`config.mk`:
```
export PLATFORM = ihp-sg13g2
export DESIGN_NAME = alu_cmd_issuer
export DESIGN_NICKNAME = d
export VERILOG_FILES = /design/src/rtl/alu_pkg.sv /design/src/rtl/alu_rsp_fifo.sv /design/src/rtl/alu_cmd_issuer.sv
export SDC_FILE = /design/constraint.sdc
export NUM_CORES = 1
export LEC_CHECK = 0
export ABC_AREA = 1
export BUFFER_PORTS_ARGS = -buffer_cell sg13g2_buf_1
export CORE_UTILIZATION = 39
export CTS_CLUSTER_SIZE = 8
export DETAILED_ROUTE_END_ITERATION = 6
export GPL_TIMING_DRIVEN = 0
export SYNTH_ARGS = -nofsm -noshare
export SYNTH_HDL_FRONTEND = slang
export SYNTH_HIERARCHICAL = 1
export SYNTH_SLANG_ARGS = --single-unit
```
`constraint.sdc`:
```
create_clock -name clk -period 3.8 [get_ports clk]
set_clock_uncertainty 0.2 [all_clocks]
set_input_delay 0.19 -clock clk [delete_from_list [all_inputs] [get_ports clk]]
set_output_delay 0.19 -clock clk [all_outputs]
set_load 0.02 [all_outputs]
```
`src/rtl/alu_pkg.sv`:
```
// Shared opcode encodings and helpers for the pipelined 64-bit ALU and its command issuer.
`timescale 1ns/1ps
package alu_pkg;

    localparam int ALU_WIDTH = 64;

    localparam logic [3:0] OP_ADD  = 4'd0;
    localparam logic [3:0] OP_SUB  = 4'd1;
    localparam logic [3:0] OP_MUL  = 4'd2;
    localparam logic [3:0] OP_NAND = 4'd3;
    localparam logic [3:0] OP_IDLE = 4'hF;

    // Only ADD and SUB update the ALU carry flag; every other opcode leaves a stale value behind.
    function automatic logic is_carry_op(input logic [3:0] opcode);
        return (opcode == OP_ADD) || (opcode == OP_SUB);
    endfunction

endpackage

```
`src/rtl/alu_rsp_fifo.sv`:
```
// Synchronous response FIFO with wrap-bit pointers and an occupancy count.
`timescale 1ns/1ps
module alu_rsp_fifo #(
    parameter int DATA_W = 67,
    parameter int DEPTH  = 4
) (
    input  logic                     clk,
    input  logic                     rst_n,
    input  logic                     wr_en_i,
    input  logic [DATA_W-1:0]        wr_data_i,
    input  logic                     rd_en_i,
    output logic [DATA_W-1:0]        rd_data_o,
    output logic                     empty_o,
    output logic [$clog2(DEPTH):0]   count_o
);

    localparam int AW = $clog2(DEPTH);
    localparam int PW = AW + 1;

    logic [DATA_W-1:0] mem_q [DEPTH];
    logic [PW-1:0]     wrPtr_q;
    logic [PW-1:0]     rdPtr_q;
    logic              full;
    logic              wrOk;
    logic              rdOk;

    assign count_o   = wrPtr_q - rdPtr_q;
    assign empty_o   = (count_o == '0);
    assign full      = (count_o == PW'(DEPTH));
    assign wrOk      = wr_en_i && (!full || rd_en_i);
    assign rdOk      = rd_en_i && !empty_o;
    assign rd_data_o = mem_q[rdPtr_q[AW-1:0]];

    // Storage and pointers; a pop at full frees the slot the same-cycle write lands in.
    always_ff @(posedge clk or negedge rst_n) begin
        if (!rst_n) begin
            wrPtr_q <= '0;
            rdPtr_q <= '0;
            for (int i = 0; i < DEPTH; i++) begin
                mem_q[i] <= '0;
            end
        end else begin
            if (wrOk) begin
                mem_q[wrPtr_q[AW-1:0]] <= wr_data_i;
                wrPtr_q <= wrPtr_q + PW'(1);
            end
            if (rdOk) begin
                rdPtr_q <= rdPtr_q + PW'(1);
            end
        end
    end

endmodule

```
`src/rtl/alu_cmd_issuer.sv`:
```
// Issues tagged commands into the fixed-latency ALU, tracks them through its pipeline and
// queues results for downstream; credits keep the non-stallable pipe from overrunning the FIFO.
`timescale 1ns/1ps
module alu_cmd_issuer
    import alu_pkg::*;
#(
    parameter int WIDTH   = ALU_WIDTH,
    parameter int ALU_LAT = 2,
    parameter int DEPTH   = 4,
    parameter int TAG_W   = 2
) (
    input  logic              clk,
    input  logic              rst_n,
    input  logic              cmd_valid_i,
    output logic              cmd_ready_o,
    input  logic [3:0]        cmd_opcode_i,
    input  logic [WIDTH-1:0]  cmd_a_i,
    input  logic [WIDTH-1:0]  cmd_b_i,
    input  logic [4:0]        cmd_shift_i,
    input  logic [TAG_W-1:0]  cmd_tag_i,
    output logic [3:0]        alu_opcode_o,
    output logic [WIDTH-1:0]  alu_input1_o,
    output logic [WIDTH-1:0]  alu_input2_o,
    output logic [4:0]        alu_shift_o,
    input  logic [WIDTH-1:0]  alu_result_i,
    input  logic              alu_carry_i,
    output logic              rsp_valid_o,
    input  logic              rsp_ready_i,
    output logic [WIDTH-1:0]  rsp_result_o,
    output logic              rsp_carry_o,
    output logic [TAG_W-1:0]  rsp_tag_o,
    output logic              busy_o
);

    localparam int STAGES = ALU_LAT + 1;
    localparam int FCW    = $clog2(DEPTH) + 1;
    localparam int CRW    = $clog2(DEPTH + STAGES + 1);
    localparam int RSP_W  = WIDTH + 1 + TAG_W;

    typedef struct packed {
        logic             valid;
        logic [3:0]       opcode;
        logic [TAG_W-1:0] tag;
    } trackEntry_t;

    trackEntry_t        track_q [STAGES];
    logic [CRW-1:0]     inflight_q;
    logic [CRW-1:0]     inflight_d;
    logic               readyEn_q;
    logic [FCW-1:0]     fifoCount;
    logic               fifoEmpty;
    logic               issue;
    logic               fifoWrite;
    logic               fifoRead;
    logic               carryMasked;
    logic [RSP_W-1:0]   wrData;
    logic [RSP_W-1:0]   rdData;

    assign cmd_ready_o = readyEn_q && ((inflight_q + CRW'(fifoCount)) < CRW'(DEPTH));
    assign issue       = cmd_valid_i && cmd_ready_o;
    assign fifoWrite   = track_q[STAGES-1].valid;
    assign fifoRead    = rsp_valid_o && rsp_ready_i;
    assign carryMasked = alu_carry_i && is_carry_op(track_q[STAGES-1].opcode);
    assign wrData      = {alu_result_i, carryMasked, track_q[STAGES-1].tag};

    assign rsp_valid_o = !fifoEmpty;
    assign {rsp_result_o, rsp_carry_o, rsp_tag_o} = rdData;
    assign busy_o      = (inflight_q != '0) || (fifoCount != '0);

    // Holds cmd_ready low until the first edge after reset is released.
    always_ff @(posedge clk or negedge rst_n) begin
        if (!rst_n) begin
            readyEn_q <= 1'b0;
        end else begin
            readyEn_q <= 1'b1;
        end
    end

    // ALU input registers: load on issue, otherwise park the ALU on the idle opcode.
    always_ff @(posedge clk or negedge rst_n) begin
        if (!rst_n) begin
            alu_opcode_o <= '0;
            alu_input1_o <= '0;
            alu_input2_o <= '0;
            alu_shift_o  <= '0;
        end else if (issue) begin
            alu_opcode_o <= cmd_opcode_i;
            alu_input1_o <= cmd_a_i;
            alu_input2_o <= cmd_b_i;
            alu_shift_o  <= cmd_shift_i;
        end else begin
            alu_opcode_o <= OP_IDLE;
            alu_input1_o <= '0;
            alu_input2_o <= '0;
            alu_shift_o  <= '0;
        end
    end

    // Track pipe shadows the ALU so the last stage lines up with a stable result.
    always_ff @(posedge clk or negedge rst_n) begin
        if (!rst_n) begin
            for (int i = 0; i < STAGES; i++) begin
                track_q[i] <= '0;
            end
        end else begin
            track_q[0] <= '{valid: issue, opcode: cmd_opcode_i, tag: cmd_tag_i};
            for (int i = 1; i < STAGES; i++) begin
                track_q[i] <= track_q[i-1];
            end
        end
    end

    // In-flight count rises on issue and falls when the entry lands in the FIFO.
    always_comb begin
        inflight_d = inflight_q;
        if (issue && !fifoWrite) begin
            inflight_d = inflight_q + CRW'(1);
        end else if (!issue && fifoWrite) begin
            inflight_d = inflight_q - CRW'(1);
        end
    end

    // In-flight counter register.
    always_ff @(posedge clk or negedge rst_n) begin
        if (!rst_n) begin
            inflight_q <= '0;
        end else begin
            inflight_q <= inflight_d;
        end
    end

    alu_rsp_fifo #(
        .DATA_W (RSP_W),
        .DEPTH  (DEPTH)
    ) rspFifo (
        .clk       (clk),
        .rst_n     (rst_n),
        .wr_en_i   (fifoWrite),
        .wr_data_i (wrData),
        .rd_en_i   (fifoRead),
        .rd_data_o (rdData),
        .empty_o   (fifoEmpty),
        .count_o   (fifoCount)
    );

endmodule

```
==> metrics list, run 1 <==
- Cell area power density: ~420 nW/um^2
- Register bit count reported by yosys: about 430
- Post-layout min period: 3527 ps
- Detailed Routing Iterations Pass 1: 7
- Across the VDD grid, the largest voltage drop is between 10,000 and 15,000 uV.
* Die area: roughly 110,000 um^2
* Buffer levels on the longest clock path: 3
- The finished cells cover about 46,000 um^2.
- The run finished with clean final reports.
* Initial antenna violation count: 0
- For this run, design rule violations remaining after detail routing come to 0.
- The share of the Yosys chip area taken by registers is 0.6069.
* Startpoint kind of the worst setup timing path: flip-flop
- After detailed placement, the total cell area comes to slightly below 40,000 um^2.
* Number of placement rows: just under 80
* Final wirelength: roughly 110,000 um
- Chip Width: between 300 and 400 um
- At the end of routability-driven placement, the weighted congestion stood at 0.6383.
- # Post-CTS Setup Buffers: 0
- At the worst endpoint, the required time is 3770 ps.
- Final Util: 0.5249
- The cell area that synthesis handed to floorplanning was roughly 35,000 um^2.
* Final routed wire length divided by cell count: around 37 um
* Setup Crit Path Kind: flip-flop to flip-flop
* DP HPWL: a little under 80,000 um
* Filler cell count: 4,701
- After layout, the worst setup slack is approximately 270 ps.
- Share of total power in combinational logic: 0.317
- Worst hold path class: primary input to flip-flop
- In the global route stage, overall resource usage came out at 0.1223.
- Pins over their slew limit: 0
* Core Footprint: about 88,000 um^2
- After technology mapping, the gate count stands at between 1,500 and 2,000.
- The number of clock buffers added by TritonCTS is 64.
- Summed over all nets, the switching power comes to 0.006093 W.
- H-Tree Level Count: 3
* Largest net degree at the start of global routing: 9
- In the routed layout, each cell is associated on average with a via count of around 6.5.
- Effective utilization at floorplan: 0.3964
* Latest clock arrival within the worst-skew pair: ~290 ps
- Summed over all cells, the static leakage comes to just under 3000 nW.
- Port buffering added around 410 buffers.
- Measured against its own limit, the worst slew margin works out to 0.8323.
* Tapcells inserted: 0
* Fraction of Metal4 tracks used by global routing: 0.009606
- Ratio of cells with drive above 1 in the final layout: 0.08039
* Total power consumption of the routed design: around 0.019 W
- After clock tree synthesis, the clock-pin slew on the worst setup and hold paths is 30 ps.
* Avg Inst Size Synth: between 15 and 20 um^2
- The number of max-fanout violations in the final report is 0.
- Final net count: 3,068
- Drt first-iter violations: 1,492
- Setup repair after global routing left no endpoint under its margin.
* Category of the worst setup path capture point: flip-flop
* Max Fclk: about 0.28 GHz
- The share of total power dissipated in sequential elements is 0.481.
* Signal arrival time at the worst endpoint: 3500 ps
* Total setup violations reported at the end of the flow: 0
- During synthesis, Yosys emitted a total of 4 warnings.
- Final clock period utilization by the worst path: 0.9282
* Number of distinct library cells after synthesis: 27
- The number of nets handed over by synthesis was roughly 2,100.
- Prior to clock tree synthesis, the placed netlist has a worst setup slack of about 160 ps.
- The area growth from synthesis to layout is 32.40%.
- The count of endpoints failing hold in the final timing report came to 0.
- Number of global-route vias before repair: between 15,000 and 20,000
* Max_cap viols: 0
* Clock power frac: 0.201
* Clock sink count: about 430
- Of the total power, the share spent switching nets is 0.3150.
* Metal3 routing resource usage after global routing: 0.1980
- For this run, the leading register cell type out of synthesis is dfrbpq_1.
* Routed vias: about 19,000
* Buffer cell driving the clock tree root: buf_16
- Count of boundary I/O pins: 415
- On the final layout, the worst hold slack is just over 60 ps.
- Slew @ Worst Pin: around 420 ps
- Height of the die: roughly 330 um
* Global-route wire length before repair: 155,000 um
- The internal power of the cells totals 0.01324 W.
- Total global routing overflow: 0
- TritonCTS built the clock tree.
- In this run the remaining antenna-violating nets after routing total 0.
- Top Usage Layer GRT: Metal2
* Top fanout value on the critical path: 8
- In the global route stage, Metal2 resource usage came out at 0.2905.
- The repair_antennas step left the layout with diodes totalling 0.
worst max-delay path, cell delays in order, from the launching register on:
cell and delay (ps):
dfrbpq_1 190, buf_8 80, buf_8 60, buf_1 200, nand2_1 120, a21oi_2 90, xnor2_1 230, nand2b_1 180
inv_1 110, nor2b_2 190, nor2_2 80, nand3_1 60, buf_4 100, buf_8 70, buf_1 270, buf_8 160
buf_1 300, buf_2 210, buf_1 250, nand4_1 160, nand2_1 80
layer usage:
metal,up-vias,wire length [um]
Metal1,8771,-
Metal4,20,7536
Metal5,-,118
Metal2,9001,49530
Metal3,908,49530
cell usage after synthesis, types with 8 or more instances:
cell | instances | area, um^2
nand2_1 | 495 | 3593
dfrbpq_1 | 433 | 21210
nand4_1 | 268 | 2918
o21ai_1 | 137 | 1243
nor2b_1 | 124 | 1125
buf_1 | 102 | 740.3
nor2_1 | 78 | 566.1
nand2_2 | 68 | 740.3
a22oi_1 | 67 | 726.9
buf_2 | 34 | 308.4
buf_8 | 23 | 542.5
inv_1 | 16 | 87.09
nand3_1 | 12 | 108.9
buf_4 | 11 | 159.7
nor2b_2 | 11 | 139.7
xnor2_1 | 9 | 130.6
buf_16 | 8 | 362.9
nand2b_1 | 8 | 72.58
flip-flops by register name, indices dropped and copies added, names as in the netlist:
register and flops:
alu_input2_o 64, rspFifo/mem_q 268, track_q 17, fifoWrite 1, alu_opcode_o 4, inflight_q 3
alu_input1_o 64, alu_shift_o 5, rspFifo/rdPtr_q 3, readyEn_q 1, rspFifo/wrPtr_q 3
placed cells by master (no fill, tap or decap), drive strengths merged:
| cell type | instances |
|---|---|
| tiehi | 1 |
| nand4 | 268 |
| nand3 | 12 |
| nor2 | 81 |
| o21ai | 137 |
| nor3 | 2 |
| inv | 20 |
| a22oi | 67 |
| nand2 | 563 |
| a21oi | 3 |
| nand2b | 8 |
| dfrbpq | 433 |
| xnor2 | 9 |
| dlygate4sd3 | 218 |
| nor4 | 1 |
| xor2 | 3 |
| nor2b | 135 |
| buf | 900 |
stage by stage:
step                instances  setup TNS (ps)
floorplan                1920               0
CTS                      2860               0
global placement         2334        -2924400
detailed placement       2576               0
finish                   2861               0
global route             2861               0
cell type report:
type | instances | area [um^2] | share of cell area
sequential | 433 | 21210 | 0.4584
timing repair buffer | 874 | 8321 | 0.1798
clock inverter | 1 | 5.443 | 0.0001176
buffer | 178 | 2114 | 0.04568
tie | 1 | 7.258 | 0.0001568
clock buffer | 66 | 2994 | 0.06469
inverter | 19 | 108.9 | 0.002352
multi-input combinational | 1289 | 11510 | 0.2488
path summary, 6_finish.rpt:
path                                     from                  to  slack [ps]  cells after the start
max                        rspFifo/rdPtr_q[0]  rspFifo/mem_q[122]         270                     20
min                               alu_carry_i  rspFifo/mem_q[136]          60                      5
max reg2reg                rspFifo/rdPtr_q[0]  rspFifo/mem_q[122]         270                     20
min reg2reg                rspFifo/mem_q[133]  rspFifo/mem_q[133]          90                      2
max in group asynchronous               rst_n   rspFifo/mem_q[72]        1920                      7
min in group asynchronous               rst_n     alu_input1_o[3]         390                      3
repair_timing:
action                                  CTS  global route
hold buffers                            217             1
resized for setup                         0             1
endpoints found under the setup margin    0            49
endpoints found under the hold margin   411             2
power groups by stage:
stage          clock, W  combinational, W  sequential (W)
2_1_floorplan         0           0.00310         0.00946
3_3_place_gp          0           0.00536         0.00952
3_5_place_dp          0           0.00587         0.00931
4_1_cts         0.00388           0.00604         0.00927
5_1_grt         0.00406           0.00666         0.00941
6_report        0.00389           0.00614         0.00931
kinds of logic after synthesis:
logic type,count (synthesis),share of synthesized area
compound gates,207,0.05729
simple gates,1070,0.2670
flops,433,0.6069
xor+xnor,12,0.004984
other cells,1,0.0002077
buf+inv,197,0.06359
Note: power is estimated with default switching activity, not from simulation.
==> run 2: changes to the inputs <==
--- a/config.mk
+++ b/config.mk
@@ -11,6 +11,7 @@
 export CTS_CLUSTER_SIZE = 8
 export DETAILED_ROUTE_END_ITERATION = 6
 export GPL_TIMING_DRIVEN = 0
+export RECOVER_POWER = 100
 export SYNTH_ARGS = -nofsm -noshare
 export SYNTH_HDL_FRONTEND = slang
 export SYNTH_HIERARCHICAL = 1
==> run 2 against run 1 <==
Against the previous run:
- the flow now finishes with violations (DRC)
- register-to-register slack worse by 20 ps
- first-iteration DRC count is 3.9% lower
- fmax is 0.48% lower
- clock-buffer cell count stayed put
- sequential power hardly changed
- flip-flop and latch count stayed put
- power is 1.3% lower
- final cell count stayed put
- global-route usage stayed put
- sequential share of layout area is 0.52 points higher
- die area stayed put
- largest cell class unchanged
==> metrics list, run 2 (synthesis gave the netlist of run 1 again) <==
- The first detailed-routing pass ran for 7 iterations.
- The top cell types in the final layout, fill and taps aside, are 797 x buf_1, 515 x nand2_1, 433 x dfrbpq_1, 268 x nand4_1, 218 x dlygate4sd3_1.
- # Post-CTS Setup Buffers: 0
* Peak supply drop: about 7000 uV
- Clock-pin slew was measured on the worst setup and hold paths at roughly 30 ps.
- The sequential cells in the finished layout cover a total of 21,210 um^2.
* # DRC: 2
- Endpoint with the worst hold slack: rspFifo/mem_q[136]
- After detailed routing, the number of vias per cell comes to around 6.5.
- CTS saw 433 sinks.
- The first global-routing pass estimated approximately 150,000 um of wire.
* Port bufs: 414
- The share of total power dissipated in sequential elements is 0.487.
- The setup path with the least slack is of type flip-flop to flip-flop.
- The number of cells on the worst reg-to-reg path is 20.
* Core Footprint: around 88,000 um^2
- The worst register-to-register path has a setup slack of roughly 260 ps.
* Final count of hold timing violations: 0
- At the end of routability-driven placement, the weighted congestion stood at 0.6383.
- In this run the power density over the cells is around 420 nW/um^2.
- Max_cap viols: 0
* Power dissipated by switching net loads: 0.005980 W
- Fill cells in the final layout number ~4,800.
- STA classifies the critical path endpoint as a flip-flop.
- At the later pin of the worst-skew pair, clock insertion delay measures about 310 ps.
- For the worst setup path, the data arrival time is 3530 ps.
* Hold_ws: approximately 46 ps
* Buffer cell driving the clock tree root: buf_16
- Rel. slew slack: 0.7856
- Total setup violations reported at the end of the flow: 0
* Switching portion of total power: 0.3132
- The design received a total of 0 well taps at floorplan.
- Final-layout setup total negative slack: 0 ps
- The worst setup path is launched from a flip-flop.
- Setup repair after global routing missed its margin: no
- Top fanout value on the critical path: 8
- The floorplan step set the die width to between 300 and 400 um.
* Global Route Usage Sum: 0.1223
- Along the worst hold path, the cell count comes to 5.
- During I/O placement, the number of pins put on the boundary was ~420.
- In this run the critical register-to-register path is launched from rspFifo/rdPtr_q[0].
- Share of total power in combinational logic: 0.310
- Drt first-iter violations: roughly 1,400
* DP HPWL: approximately 80,000 um
* Leak Pwr: 2984 nW
- The multi-input combinational cells in the finished layout cover a total of around 11,000 um^2.
- Entering global routing, the biggest net connects 9 pins.
- Counting the buffers created by CTS gives 64.
- The area growth from synthesis to layout is 30.90%.
- The via count of the first global-routing pass was around 19,000.
- The routed design has 106,700 um of wire.
- The checks that failed: DRC.
- The flow ran to the end, but the final reports show violations.
- Final net count: 3,068
* Worst hold path class: primary input to flip-flop
- Slew @ Worst Pin: 537.7 ps
- The floorplan step defined a die boundary enclosing 111,800 um^2.
- In this run the critical register-to-register path is captured at rspFifo/mem_q[112].
- Routed vias: 18,660
- The startpoint identified for the worst hold timing path is alu_carry_i.
- The H-tree was split into 3 levels.
- Dividing the detail-routed wire length by the instance count gives between 30 and 40 um.
* Buffer levels on the longest clock path: 3
- Number of placement rows: 78
* Number of flip-flops in the largest register: roughly 270
- Initial antenna violation count: 0
- In this run the remaining antenna-violating nets after routing total 0.
- Clock power frac: 0.203
- Leading registers by flop count: rspFifo/mem_q (268), alu_input1_o (64), alu_input2_o (64)
- Effective utilization at floorplan: 0.3964
* Ratio of cells with drive above 1 in the final layout: 0.05662
- Height of the die: approximately 330 um
- Of the available clock period, the critical path in the final layout requires 0.9327.
- The number of max-fanout violations in the final report is 0.
- Pins over their slew limit: 0
- The internal power of the cells totals around 0.013 W.
- Max Fclk: 0.2822 GHz
- CTS tree: done
* Register containing the most flip-flops in the final layout: rspFifo/mem_q
- Post-layout min period: 3544 ps
- The number of antenna diodes in the final layout is 0.
- Total global routing overflow: 0
- The library cell used most frequently in the layout, excluding fill and tap cells, is buf_1.
* Critical path startpoint: rspFifo/rdPtr_q[0]
- STA puts the critical path data required time at 3780 ps.
[run 2: through the flow]
stage,cells,power (W),setup WS (ps),cell area [um^2],util
after global routing,2861,0.01995,52.41,45750,0.5189
final,2861,0.01909,255.8,45750,0.5189
after detailed placement,2576,0.01518,160.8,39710,0.4504
after global placement,2334,0.01487,-6990,37960,0.4305
after floorplan,1920,0.01255,1872,34950,-
after CTS,2860,0.01920,133.7,46260,0.5246
[run 2: critical path, cell delays in order, from the launching register on]
cell	delay (ps)
dfrbpq_1	190
buf_8	80
buf_8	60
buf_1	190
nand2_1	100
a21oi_1	120
xnor2_1	230
nand2b_1	170
inv_1	120
nor2b_2	190
nor2_1	80
nand3_1	60
buf_4	100
buf_8	70
buf_1	230
buf_1	180
buf_1	300
buf_1	210
buf_1	250
nand4_1	150
nand2_1	80
[run 2: how the worst max path moves through the flow]
stage                               endpoint  slack, ps
after detailed placement  rspFifo/mem_q[122]        160
final                     rspFifo/mem_q[112]        260
after floorplan           rspFifo/mem_q[136]       1870
after global routing      rspFifo/mem_q[123]         50
after CTS                 rspFifo/mem_q[122]        130
after global placement    rspFifo/mem_q[106]      -6990
[run 2: area by class of cell]
class,instances,area share
Clock inverter,1,0.0001190
Multi-Input combinational cell,1289,0.2492
Clock buffer,66,0.06543
Tie cell,1,0.0001586
Sequential cell,433,0.4636
Buffer,178,0.03720
Inverter,19,0.002379
Timing Repair Buffer,874,0.1819
[run 2: power by group through the flow]
stage,clock network [W],logic [W],registers [W]
after global routing,0.00406,0.00649,0.00940
after CTS,0.00388,0.00604,0.00927
after global placement,0,0.00536,0.00952
final,0.00387,0.00593,0.00929
after floorplan,0,0.00310,0.00946
after detailed placement,0,0.00587,0.00931
[run 2: what timing repair did]
item / in CTS / in global routing
endpoints found under the hold margin: 411 / 2
endpoints found under the setup margin: 0 / 49
hold buffers: 217 / 1
gates resized for setup: 0 / 1
[run 2: routing by layer]
layer   GRT usage  up-vias  wire (um)
Metal5          0        -        236
Metal1          -     8777          -
Metal4   0.009606       21       6707
Metal2     0.2905     9025      50260
Metal3     0.1980      837      49450
==> run 3: changes to the inputs <==
==> constraint.sdc (replaced) <==
create_clock -name clk -period 4.47 [get_ports clk]
set_clock_uncertainty 0.2 [all_clocks]
set_input_delay 0.2235 -clock clk [delete_from_list [all_inputs] [get_ports clk]]
set_output_delay 0.2235 -clock clk [all_outputs]
set_load 0.05 [all_outputs]
==> run 3 against run 2 <==
Against the previous run:
- the flow now finishes without violations
- die area stayed put
- sequential power is 15% lower
- critical path depth increased by 2
- global-route usage unchanged
- clock power decreased by 14%
- flip-flop and latch count is the same
- first-iteration DRC count grew 1.2%
- register-to-register slack better by 320 ps
- cell area decreased by 0.32%
- largest cell class unchanged
- sequential share of layout area up 0.15 points
- power down 9.6%
==> metrics list, run 3 (synthesis gave the netlist of run 1 again) <==
- Die area: between 100,000 and 150,000 um^2
- After detailed routing, the average wire length per cell comes to 37.32 um.
- Clock sink count: between 400 and 500
* Buffer levels on the longest clock path: 3
- Pins over their slew limit: 0
- For this run the aggregate overflow at the end of global routing stands at 0.
* Reg2Reg Depth: 22
- Category of the worst setup path capture point: flip-flop
- The library cell used most frequently in the layout, excluding fill and tap cells, is buf_1.
- Drt first-iter violations: ~1,500
* Largest net degree at the start of global routing: 9
- Slew @ Worst Pin: 535.5 ps
- The final route contains 18,672 vias.
- Counting the fill cells in the layout gives about 4,800.
- Total power consumption of the routed design: approximately 0.017 W
- Leading registers by flop count: rspFifo/mem_q (268), alu_input1_o (64), alu_input2_o (64)
- Routed Antenna Nets: 0
* # Post-CTS Setup Buffers: 0
- Setup Crit Path Kind: flip-flop to flip-flop
- Final clock period utilization by the worst path: 0.8707
* Signal arrival time at the worst endpoint: between 3000 and 4000 ps
* Top fanout value on the critical path: 8
* Slack of the worst reg-to-reg path: just under 600 ps
- Final-layout setup total negative slack: 0 ps
- Number of gates resized after CTS: 0
- The run finished with clean final reports.
- Startpoint kind of the worst setup timing path: flip-flop
* Routability Congestion: roughly 0.64
- Port bufs: approximately 410
* Number of placement rows: roughly 80
* DP HPWL: between 70,000 and 80,000 um
- The first detailed-routing pass ran for 5 iterations.
- For hold timing, the worst endpoint is rspFifo/mem_q[173].
* H-Tree Level Count: 3
- Across the VDD grid, the largest voltage drop is approximately 6000 uV.
- On the final layout, the worst hold slack is 84.89 ps.
- Total setup violations reported at the end of the flow: 0
- 0 antenna diodes ended up in the layout.
* Setup repair after global routing missed its margin: no
- Number of global-route vias before repair: about 19,000
* Clock slew at reported path FFs: about 30 ps
- Reg area: between 20,000 and 25,000 um^2
- Data on the critical path is required at its endpoint by 4440 ps.
* Final wirelength: between 100,000 and 150,000 um
- The first global-routing pass estimated about 150,000 um of wire.
* Worst r2r dst: rspFifo/mem_q[122]
- The min-delay analysis places its worst path in the category flip-flop to flip-flop.
- Along the worst hold path, the cell count comes to 2.
* Rel. slew slack: 0.7864
- For this floorplan the total number of well-tap instances is 0.
- For this design the ratio of total power to cell area is 378.4 nW/um^2.
- TritonCTS built the clock tree.
* Effective utilization at floorplan: 0.3964
* Multi-input gate area in the final layout: around 11,000 um^2
- The floorplan step defined a core boundary enclosing 88,170 um^2.
* Initial antenna violation count: 0
- Post-layout min period: ~3900 ps
- For the worst-skew pair, the clock arrives at the later sink with an insertion delay of about 290 ps.
- The count of endpoints failing hold in the final timing report came to 0.
* Max Fclk: 0.2569 GHz
- From bottom edge to top edge, the die measures around 330 um.
* Final Instance Area: 45,610 um^2
* Hold path startpoint: rspFifo/mem_q[173]
* Buffer cell driving the clock tree root: buf_16
* Ratio of cells with drive above 1 in the final layout: 0.05385
* Leak Pwr: about 3000 nW
- The die is ~330 um wide.
- Instance area after placement: about 40,000 um^2
- Number of hold buffers added after CTS: 217
- The area growth from synthesis to layout is 30.49%.
- # DRC: 0
* Final net count: 3,067
* Vias/cell: roughly 6.5
- The number of max-fanout violations in the final report was 0.
- Counting flops per register, the top entry is rspFifo/mem_q.
- Startpoint of the most critical register-to-register path: rspFifo/rdPtr_q[0]
- Clock tree synthesis inserted a total of 64 buffers.
- The register with the most flip-flops in the layout has about 270 of them.
- Count of boundary I/O pins: approximately 420
- Across every metal layer, demand over resource in global routing totals 0.1223.
* Commonest non-fill, non-tap cells in the layout: 807 x buf_1, 512 x nand2_1, 433 x dfrbpq_1, 268 x nand4_1, 218 x dlygate4sd3_1
- Max_cap viols: 0
## run 3: stage by stage
step / util / worst slack (ps) / std cells
after floorplan: - / 2542 / 1920
after global placement: 0.4305 / -6354 / 2334
after detailed placement: 0.4504 / 830.8 / 2576
after CTS: 0.5246 / 803.7 / 2860
after global routing: 0.5173 / 339.3 / 2860
final: 0.5173 / 577.9 / 2860
## run 3: area by class of cell
type / instances / area share
inverters: 19 / 0.002387
tie cells: 1 / 0.0001591
flip-flops and latches: 433 / 0.4651
repair buffers: 873 / 0.1821
multi-input cells: 1289 / 0.2503
clock buffers: 66 / 0.06564
clock inverters: 1 / 0.0001193
plain buffers: 178 / 0.03425
## run 3: how the worst max path moves through the flow
stage	from	to	slack, ps	cells past startpoint
after floorplan	rspFifo/rdPtr_q[0]	rspFifo/mem_q[136]	2540	18
after global placement	rst_n	rspFifo/mem_q[106]	-6350	1
after detailed placement	rspFifo/rdPtr_q[0]	rspFifo/mem_q[122]	830	22
after CTS	rspFifo/rdPtr_q[0]	rspFifo/mem_q[122]	800	22
after global routing	rspFifo/rdPtr_q[0]	rspFifo/mem_q[161]	340	20
final	rspFifo/rdPtr_q[0]	rspFifo/mem_q[122]	580	22
## run 3: where the power goes
group / switching [W] / total (W) / internal [W]
Combinational: 0.00449 / 0.00604 / 0.00155
Sequential: 0.000493 / 0.00791 / 0.00741
Clock: 0.00116 / 0.00331 / 0.00215
Total: 0.00614 / 0.0173 / 0.0111
## run 3: metal layers
layer	vias to the layer above	wire, um	GRT usage	part of all wire
Metal3	831	49620	0.1980	0.46
Metal4	13	7058	0.009606	0.066
Metal5	-	130	0	0.0012
Metal2	9055	49920	0.2905	0.47
Metal1	8773	-	-	-
## run 3: worst max-delay path, stage by stage (launching register included)
cell and delay (ps):
dfrbpq_1 170, buf_1 80, buf_1 120, buf_1 230, nand2_1 100, a21oi_1 120
xnor2_1 250, nand2b_1 180, inv_1 120, nor2b_1 330, nor2_2 100, nand3_1 60
buf_1 90, buf_1 140, buf_1 240, nand3_1 110, buf_1 190, buf_1 160
buf_1 190, buf_1 180, buf_1 230, nand2_1 100, nand2_1 70
